`src/rtl/cpu_pkg.sv`:
```
// Shared definitions for the 8-bit core front end: instruction field layout,
// type encodings and the fetch/decode state machine states.
package cpu_pkg;

    localparam logic [1:0] TYPE_LITERAL  = 2'b00;
    localparam logic [1:0] TYPE_REGISTER = 2'b01;
    localparam logic [3:0] HALT_OPCODE   = 4'hF;

    // Bit positions within the 16-bit instruction word
    localparam int unsigned OPC_MSB      = 15;
    localparam int unsigned OPC_LSB      = 12;
    localparam int unsigned TYPE_MSB     = 11;
    localparam int unsigned TYPE_LSB     = 10;
    localparam int unsigned RD_MSB       = 9;
    localparam int unsigned RD_LSB       = 8;
    localparam int unsigned LIT_MSB      = 7;
    localparam int unsigned LIT_LSB      = 0;
    localparam int unsigned RS_MSB       = 1;
    localparam int unsigned RS_LSB       = 0;
    localparam int unsigned RESERVED_BIT = 11;

    typedef enum logic [1:0] {
        IDLE,
        RUN,
        HALTED
    } state_t;

endpackage

```
`src/rtl/instr_field_split.sv`:
```
// Combinational slicing of a 16-bit instruction word into its fields,
// plus detection of the halt opcode and the reserved instruction types.
module instr_field_split
    import cpu_pkg::*;
#(
    parameter logic [3:0] HALT_OPC = 4'hF
) (
    input  logic [15:0] instr,
    output logic [3:0]  opcode,
    output logic [1:0]  instr_type,
    output logic [1:0]  rd_addr,
    output logic [1:0]  rs_addr,
    output logic [7:0]  literal,
    output logic        is_halt,
    output logic        is_reserved
);

    always_comb begin
        opcode      = instr[OPC_MSB:OPC_LSB];
        instr_type  = instr[TYPE_MSB:TYPE_LSB];
        rd_addr     = instr[RD_MSB:RD_LSB];
        rs_addr     = instr[RS_MSB:RS_LSB];
        literal     = instr[LIT_MSB:LIT_LSB];
        is_halt     = (instr[OPC_MSB:OPC_LSB] == HALT_OPC);
        is_reserved = instr[RESERVED_BIT];
    end

endmodule

```
`src/rtl/fetch_decode.sv`:
```
// Fetch/decode stage: owns the PC, registers decoded instruction fields and
// handles stall, branch redirect and halt.
module fetch_decode #(
    parameter int unsigned                 PC_WIDTH    = 8,
    parameter int unsigned                 INSTR_WIDTH = 16,
    parameter logic [PC_WIDTH-1:0]         RESET_PC    = '0,
    parameter logic [3:0]                  HALT_OPCODE = cpu_pkg::HALT_OPCODE
) (
    input  logic                   clk,
    input  logic                   rst,
    input  logic [INSTR_WIDTH-1:0] instr_in,
    input  logic                   instr_valid,
    input  logic                   stall,
    input  logic                   branch_taken,
    input  logic [PC_WIDTH-1:0]    branch_target,
    output logic [PC_WIDTH-1:0]    pc,
    output logic [3:0]             opcode,
    output logic [1:0]             instructionType,
    output logic [1:0]             rd_addr,
    output logic [1:0]             rs_addr,
    output logic [7:0]             literalOrAddress,
    output logic                   decode_valid,
    output logic                   illegal,
    output logic                   halted
);

    import cpu_pkg::*;

    state_t              state_q, state_d;
    logic [PC_WIDTH-1:0] pc_q, pc_d;
    logic [3:0]          opcode_q, opcode_d;
    logic [1:0]          type_q, type_d;
    logic [1:0]          rd_q, rd_d;
    logic [1:0]          rs_q, rs_d;
    logic [7:0]          lit_q, lit_d;
    logic                valid_q, valid_d;
    logic                illegal_q, illegal_d;
    logic                halted_q, halted_d;

    logic [3:0]          s_opcode;
    logic [1:0]          s_type, s_rd, s_rs;
    logic [7:0]          s_lit;
    logic                s_halt, s_reserved;

    instr_field_split #(
        .HALT_OPC (HALT_OPCODE)
    ) u_split (
        .instr       (instr_in[15:0]),
        .opcode      (s_opcode),
        .instr_type  (s_type),
        .rd_addr     (s_rd),
        .rs_addr     (s_rs),
        .literal     (s_lit),
        .is_halt     (s_halt),
        .is_reserved (s_reserved)
    );

    always_ff @(posedge clk) begin
        if (rst) begin
            state_q   <= IDLE;
            pc_q      <= RESET_PC;
            opcode_q  <= '0;
            type_q    <= '0;
            rd_q      <= '0;
            rs_q      <= '0;
            lit_q     <= '0;
            valid_q   <= 1'b0;
            illegal_q <= 1'b0;
            halted_q  <= 1'b0;
        end else begin
            state_q   <= state_d;
            pc_q      <= pc_d;
            opcode_q  <= opcode_d;
            type_q    <= type_d;
            rd_q      <= rd_d;
            rs_q      <= rs_d;
            lit_q     <= lit_d;
            valid_q   <= valid_d;
            illegal_q <= illegal_d;
            halted_q  <= halted_d;
        end
    end

    always_comb begin
        state_d   = state_q;
        pc_d      = pc_q;
        opcode_d  = opcode_q;
        type_d    = type_q;
        rd_d      = rd_q;
        rs_d      = rs_q;
        lit_d     = lit_q;
        valid_d   = valid_q;
        illegal_d = 1'b0;
        halted_d  = halted_q;

        unique case (state_q)
            IDLE: begin
                valid_d = 1'b0;
                state_d = RUN;
            end
            RUN: begin
                // Branch beats stall: a redirect discards whatever is on instr_in
                if (branch_taken) begin
                    pc_d    = branch_target;
                    valid_d = 1'b0;
                end else if (stall) begin
                    valid_d = valid_q;
                end else if (!instr_valid) begin
                    valid_d = 1'b0;
                end else begin
                    opcode_d = s_opcode;
                    type_d   = s_type;
                    rd_d     = s_rd;
                    rs_d     = s_rs;
                    lit_d    = s_lit;
                    if (s_halt) begin
                        valid_d  = 1'b0;
                        halted_d = 1'b1;
                        state_d  = HALTED;
                    end else if (s_reserved) begin
                        valid_d   = 1'b0;
                        illegal_d = 1'b1;
                        pc_d      = pc_q + PC_WIDTH'(1);
                    end else begin
                        valid_d = 1'b1;
                        pc_d    = pc_q + PC_WIDTH'(1);
                    end
                end
            end
            HALTED: begin
                valid_d = 1'b0;
            end
            default: begin
                state_d = IDLE;
                valid_d = 1'b0;
            end
        endcase
    end

    always_comb begin
        pc               = pc_q;
        opcode           = opcode_q;
        instructionType  = type_q;
        rd_addr          = rd_q;
        rs_addr          = rs_q;
        literalOrAddress = lit_q;
        decode_valid     = valid_q;
        illegal          = illegal_q;
        halted           = halted_q;
    end

endmodule

```
`config.mk`:
```
export PLATFORM = asap7
export DESIGN_NAME = fetch_decode
export DESIGN_NICKNAME = d
export VERILOG_FILES = /design/src/rtl/cpu_pkg.sv /design/src/rtl/instr_field_split.sv /design/src/rtl/fetch_decode.sv
export SDC_FILE = /design/constraint.sdc
export NUM_CORES = 1
export LEC_CHECK = 0
export BUFFER_PORTS_ARGS = -buffer_cell BUFx2_ASAP7_75t_R
export CORE_MARGIN = 2
export CORE_UTILIZATION = 55
export CORNER = TC
export CTS_CLUSTER_DIAMETER = 15
export DETAILED_ROUTE_END_ITERATION = 16
export GPL_TIMING_DRIVEN = 0
export PLACE_DENSITY = 0.91
export SYNTH_ARGS = -nofsm -noshare
export SYNTH_HDL_FRONTEND = slang
export SYNTH_SLANG_ARGS = --single-unit
```
`constraint.sdc`:
```
# times in ps, capacitances in fF
create_clock -name clk -period 410 [get_ports clk]
set_clock_uncertainty 15 [all_clocks]
set_input_delay 41 -clock clk [delete_from_list [all_inputs] [get_ports clk]]
set_output_delay 41 -clock clk [all_outputs]
set_load 10 [all_outputs]
```
==> impl_metrics.ini, run 1 <==
[pwr]
static-leakage-power_nw = 25.95
cellPowerDensity_nw_per_um2 = 7152
power.total_mw = 0.2056
ir_worst_vdd_mv = 2.542

[synth]
ys_ff_latch = 29
yosys.cell_types.count = 29
yosysSeqAreaShare_pct = 39.56
postSynthCellCount = 176
syn_avg_cell_area_um2 = 0.1214
synth_top_cell_by_area = DFFHQNx1
ys_async_sr_fraction_pct = 0
synth.net_count = 205
share_of_the_synthesized_area_in_the_top_cell_type_pct = 39.56
yosysWarningCount = 1
synth.cell_area_um2 = 21.37
synthFlopType = DFFHQNx1
yosys-top-cells-area = DFFHQNx1 40%, OA211x2 9.3%, NAND2x1 7.8%

[sta]
tightest_slew_ps = 81.19
setup_violations = 0
finalCriticalPeriod_ps = 267.1
fin_tns_setup_ps = 0
final_max_slew_viol_count = 0
fin_crit_sh_pct = 65.15
maxClockFrequency_mhz = 3744
slew-limit-headroom_pct = 74.63
grt_setup_unrepaired = no
hold_viol_final = 0

[setup_path]
number_of_cells_on_the_critical_path = 5
critical_path.slowest_cell = DFFHQNx1
reg2reg_depth = 5
worst-endpoint-arrival_ps = 292
worstSetupEndpointType = flip-flop
worst_ep_required_time_ps = 434
timing.critical_path.buf_inv = 1
path_common_cell = OR5x1
worstPathMaxFanout = 6
worst_setup_start_kind = flip-flop
critical_path.max_stage_delay_ps = 74
timing.critical_path.max_delay_family = simple AND/OR/NAND/NOR gates
path_class = flip-flop to flip-flop
worstPathCellList = OR5x1, BUFx3, OR5x1, OAI21x1, OA221x2

[floorplan]
cell_row_count = 22
die-height_um = 10.23
total_core_area_um2 = 36.57
design.portCount = 58
die_width_um = 10.23
die_area_um2 = 104.7
floorplan.initialDensity_pct = 58.45

[clock_tree]
clockBufferDepth = 2
cts_made_buffers = 5
worst_skew_pair.late_latency_ps = 52
cts_sinks = 29
cts_tree = built
post-cts-setup-buffers = 0
cts_resized = 0
cts-root-buf = BUFx2
cts_max_level = 2
clk_transition_reported_paths_ps = 30
cts_hold_repair.buffers = 0

[routing]
drtPass1Iterations = 3
drt-vias-per-instance = 6.081
wl_per_cell_um = 1.691
antenna_violating_nets_post_route = 0
detail_route.wirelength_um = 504
detailroute.via_count = 1812
drc = 0
first_iter_violations = 41

[global_routing]
grt_overflow = 0
pin_count_of_the_biggest_net_entering_global_routing = 11
gr-usage-all-layers_pct = 5.777
first_global_vias = 1619
grt_pass1_wl_um = 758

[place]
buffer_ports.inserted = 57
dp.final_hpwl_um = 394.7
gp_routability_congestion = 0.5056

[layout]
share_of_final_layout_standard_cells_stronger_than_drive_strength_1_pct = 48.43
finalNetCount = 282
flow.area_growth_from_synthesis_pct = 34.52
antenna_cells_inserted = 0
final.fill_count = 188

[min_path]
holdPathStages = 2
min_path_type = primary input to flip-flop

[job]
drv.max_cap_violation_count = 0

[outcome]
outcome = finished clean
-- placed cells by master, fill, tap and decap left out, drive strengths merged, types with 2 or more instances in the layout --
master and n:
OR5 3, NOR3 3, OR4 4, BUF 89
NOR2 8, OA211 17, AO21 3, AND5 2
OA21 2, OR3 9, NAND2 19, DFFHQN 29
AND4 3, AOI21 2, AO32 6, OAI21 3
OR2 2, AND2 6, INV 39
-- cells by family (layout without fill, tap and decap cells) --
logic type             count (synthesis)  after routing  share of synthesized area [%]
AND/OR/NAND/NOR                       60             60                          26.94
buffers and inverters                 50            128                          12.35
AO/OA/AOI/OAI                         37             37                          21.15
flip-flops                            29             29                          39.56
-- Yosys cell counts, types with 2 or more instances --
library cell / n
NAND2x1: 19
OA211x2: 17
AO32x1: 6
AND4x2: 2
AO21x1: 3
OA21x2: 2
OR2x2: 2
INVx1: 37
OAI21x1: 3
OR3x1: 9
BUFx3: 3
BUFx2: 8
OR5x1: 3
AND2x2: 6
DFFHQNx1: 29
AND5x1: 2
NOR3x1: 3
AOI21x1: 2
OR4x1: 3
NOR2x1: 8
-- metal layers --
layer,part of all wire [%],routed length [um],vias up,global-route usage (%)
M5,9.9,50,0,3.151
M4,9.7,49,50,2.822
M7,0,0,-,0
M2,34,170,888,11.11
M3,46,234,129,11.24
M6,0,0,0,0
M1,-,-,745,-
-- flip-flops by register name (all words and copies together), names as in the netlist --
| name | count |
|---|---|
| instructionType | 2 |
| illegal | 1 |
| rd_addr | 2 |
| rs_addr | 1 |
| decode_valid | 1 |
| halted | 1 |
| pc | 8 |
| state_q | 2 |
| opcode | 4 |
| literalOrAddress | 7 |
-- stage by stage --
stage	util [%]	setup slack [ps]	instances	area (um^2)	hold WS, ps
final	78.63	142.9	298	28.75	2.258
after global routing	78.63	138.4	298	28.75	-0.09329
after CTS	76.04	144.2	285	27.80	0.08146
after detailed placement	73.33	148.3	277	26.81	41.00
after global placement	73.33	149.5	277	26.81	38.93
after floorplan	-	157.1	176	21.37	37.17
-- report_power, final --
group	switching [mW]	total, mW	internal, mW
Sequential	0.00315	0.0905	0.0874
Clock	0.0312	0.0731	0.0419
Combinational	0.0250	0.0420	0.0170
-- final timing paths --
| check | endpoint | from | slack [ps] |
|---|---|---|---|
| worst max register to register | pc[7] | pc[2] | 143 |
| worst min register to register | halted | halted | 40 |
| worst min-delay path | literalOrAddress[2] | instr_in[2] | 2 |
| worst max-delay path | pc[7] | pc[2] | 143 |
-- area by class of cell --
class / count / area, um^2 / share of cell area [%]
Clock buffer: 7 / 0.9185 / 3.195
Clock inverter: 1 / 0.07290 / 0.2535
Timing Repair Buffer: 70 / 5.103 / 17.75
Tap cell: 44 / 1.283 / 4.462
Sequential cell: 29 / 8.456 / 29.41
Buffer: 12 / 0.9623 / 3.347
Multi-Input combinational cell: 97 / 10.28 / 35.75
Inverter: 38 / 1.677 / 5.832
Note: power is estimated with default switching activity, not from simulation.
==> inputs of run 2 (changes only) <==
--- a/config.mk
+++ b/config.mk
@@ -7,12 +7,12 @@
 export LEC_CHECK = 0
 export BUFFER_PORTS_ARGS = -buffer_cell BUFx2_ASAP7_75t_R
 export CORE_MARGIN = 2
-export CORE_UTILIZATION = 55
+export CORE_UTILIZATION = 51
 export CORNER = TC
 export CTS_CLUSTER_DIAMETER = 15
 export DETAILED_ROUTE_END_ITERATION = 16
 export GPL_TIMING_DRIVEN = 0
-export PLACE_DENSITY = 0.91
+export PLACE_DENSITY = 0.86
 export SYNTH_ARGS = -nofsm -noshare
 export SYNTH_HDL_FRONTEND = slang
 export SYNTH_SLANG_ARGS = --single-unit
==> constraint.sdc (replaced) <==
# times in ps, capacitances in fF
create_clock -name clk -period 276 [get_ports clk]
set_clock_uncertainty 15 [all_clocks]
set_input_delay 27.6 -clock clk [delete_from_list [all_inputs] [get_ports clk]]
set_output_delay 27.6 -clock clk [all_outputs]
set_load 10 [all_outputs]
==> run 2 against run 1 <==
Effect of this change:
- sequential power grew 49%
- combinational power grew 51%
- cell count grew 2.0%
- critical path depth is the same
- die area grew 4.7%
- critical endpoint unchanged
- largest power group unchanged
- highest routed layer unchanged
==> impl_metrics.ini, run 2 (synthesis results as in run 1) <==
[outcome]
outcome = finished clean

[layout]
finalNetCount = 286
commonest_non_fill_non_tap_cells_in_the_layout = 88 x BUFx2, 37 x INVx1, 29 x DFFHQNx1
finalNonFillerCells = 304
multiInputGateArea_um2 = 10.28
antenna_cells_inserted = 0
largest_register_ff_count = 8
flow.area_growth_from_synthesis_pct = 34.45
regArea_um2 = 8.456
final_common_cell = BUFx2
finalInstanceArea_um2 = 28.74
final.fill_count = 221
share_of_final_layout_standard_cells_stronger_than_drive_strength_1_pct = 49.22

[place]
placed_cells = 279
placement.cell_area_um2 = 26.87
dp.final_hpwl_um = 396.5
buffer_ports.inserted = 57
gp_routability_congestion = 0.5224
pre_cts_ws_ps = 15.10

[routing]
first_iter_violations = 42
detailroute.via_count = 1842
drt-vias-per-instance = 6.059
wl_per_cell_um = 1.717
route.m3.wl_um = 225
drc = 0
antenna_violating_nets_post_route = 0
detail_route.wirelength_um = 522
dr_wl_m4_um = 52
routedLengthm2_um = 204
drtPass1Iterations = 2

[setup_path]
critical_path.slowest_cell = DFFHQNx1
critical_path.max_stage_delay_ps = 72
path_class = flip-flop to flip-flop
worst-endpoint-arrival_ps = 286
reg2reg_depth = 5
worstSetupEndpointType = flip-flop
path_common_cell = OR5x1
number_of_cells_on_the_critical_path = 5
worstPathMaxFanout = 6
timing.critical_path.max_delay_family = simple AND/OR/NAND/NOR gates
worst_setup_start_kind = flip-flop
worstPathCellList = OR5x1, BUFx3, OR5x1, OAI21x1, OA221x2
timing.critical_path.buf_inv = 1
worst_ep_required_time_ps = 300

[sta]
finalWorstSetupSlack_ps = 13.74
setup_violations = 0
fin_crit_sh_pct = 95.02
grt_setup_unrepaired = no
hold_viol_final = 0
finalCriticalPeriod_ps = 262.3
fin_tns_setup_ps = 0
maxClockFrequency_mhz = 3813
final_max_slew_viol_count = 0
slew-limit-headroom_pct = 74.62
tightest_slew_ps = 81.22

[global_routing]
grt_pass1_wl_um = 852
gr-usage-all-layers_pct = 5.929
grt_overflow = 0
first_global_vias = 1783
pin_count_of_the_biggest_net_entering_global_routing = 11

[clock_tree]
clockBufferDepth = 2
cts-root-buf = BUFx2
cts_tree = built
clk_transition_reported_paths_ps = 27
cts_max_level = 2
cts_made_buffers = 5
cts_resized = 0
cts_sinks = 29
worst_skew_pair.late_latency_ps = 50

[floorplan]
cell_row_count = 23
die_width_um = 10.47
die-height_um = 10.47
floorplan.initialDensity_pct = 54.02
die_area_um2 = 109.7
design.portCount = 58
total_core_area_um2 = 39.57

[min_path]
min_path_type = primary input to flip-flop
holdPathStages = 3

[pwr]
cellPowerDensity_nw_per_um2 = 9446
static-leakage-power_nw = 25.57
ir_worst_vdd_mv = 3.756

[job]
drv.max_cap_violation_count = 0
==> run 2: area by class of cell <==
cell class	count	area share, %
Clock buffer	7	1.928
Timing Repair Buffer	74	18.77
Multi-Input combinational cell	97	35.77
Clock inverter	1	0.2537
Sequential cell	29	29.43
Buffer	12	3.349
Tap cell	46	4.668
Inverter	38	5.835
==> run 2: final timing paths <==
path	startpoint	end	slack [ps]
worst max-delay path	pc[2]	pc[7]	14
worst min-delay path	branch_target[3]	pc[3]	3
worst max register to register	pc[2]	pc[7]	14
worst min register to register	halted	halted	39
==> run 2: per-stage QoR <==
| stage | hold slack [ps] | util, % | power, mW |
|---|---|---|---|
| after floorplan | 24.98 | - | 0.1829 |
| after global placement | 38.98 | 67.91 | 0.1989 |
| after detailed placement | 39.09 | 67.91 | 0.1993 |
| after CTS | 0.3023 | 72.44 | 0.2719 |
| after global routing | 1.284 | 72.62 | 0.2791 |
| final | 3.412 | 72.62 | 0.2715 |
==> run 2: per-layer routing <==
| metal | vias to the layer above | share of wire, % | GRT usage [%] |
|---|---|---|---|
| M1 | 753 | - | - |
| M2 | 937 | 39 | 12.31 |
| M3 | 113 | 43 | 10.88 |
| M4 | 39 | 10 | 2.989 |
| M5 | 0 | 7.5 | 2.962 |
| M6 | 0 | 0 | 0 |
| M7 | - | 0 | 0 |
==> run 2: worst register-to-register path: cells and delay by family (launching register included) <==
| family | cells | stage delay [ps] |
|---|---|---|
| DFF | 1 | 72 |
| and+or+nand+nor | 2 | 105 |
| buffers and inverters | 1 | 26 |
| AOI/OAI and AO/OA | 2 | 34 |
==> run 2: what timing repair did <==
action	4_1_cts	5_1_grt
hold buffers	16	1
endpoints found under the hold margin	17	2
setup buffers	0	0
==> run 2: where the power goes <==
part	internal [mW]	total (mW)	switching, mW
clock network	0.0299	0.0733	0.0434
registers	0.130	0.135	0.00475
logic	0.0260	0.0635	0.0375
total	0.186	0.271	0.0857
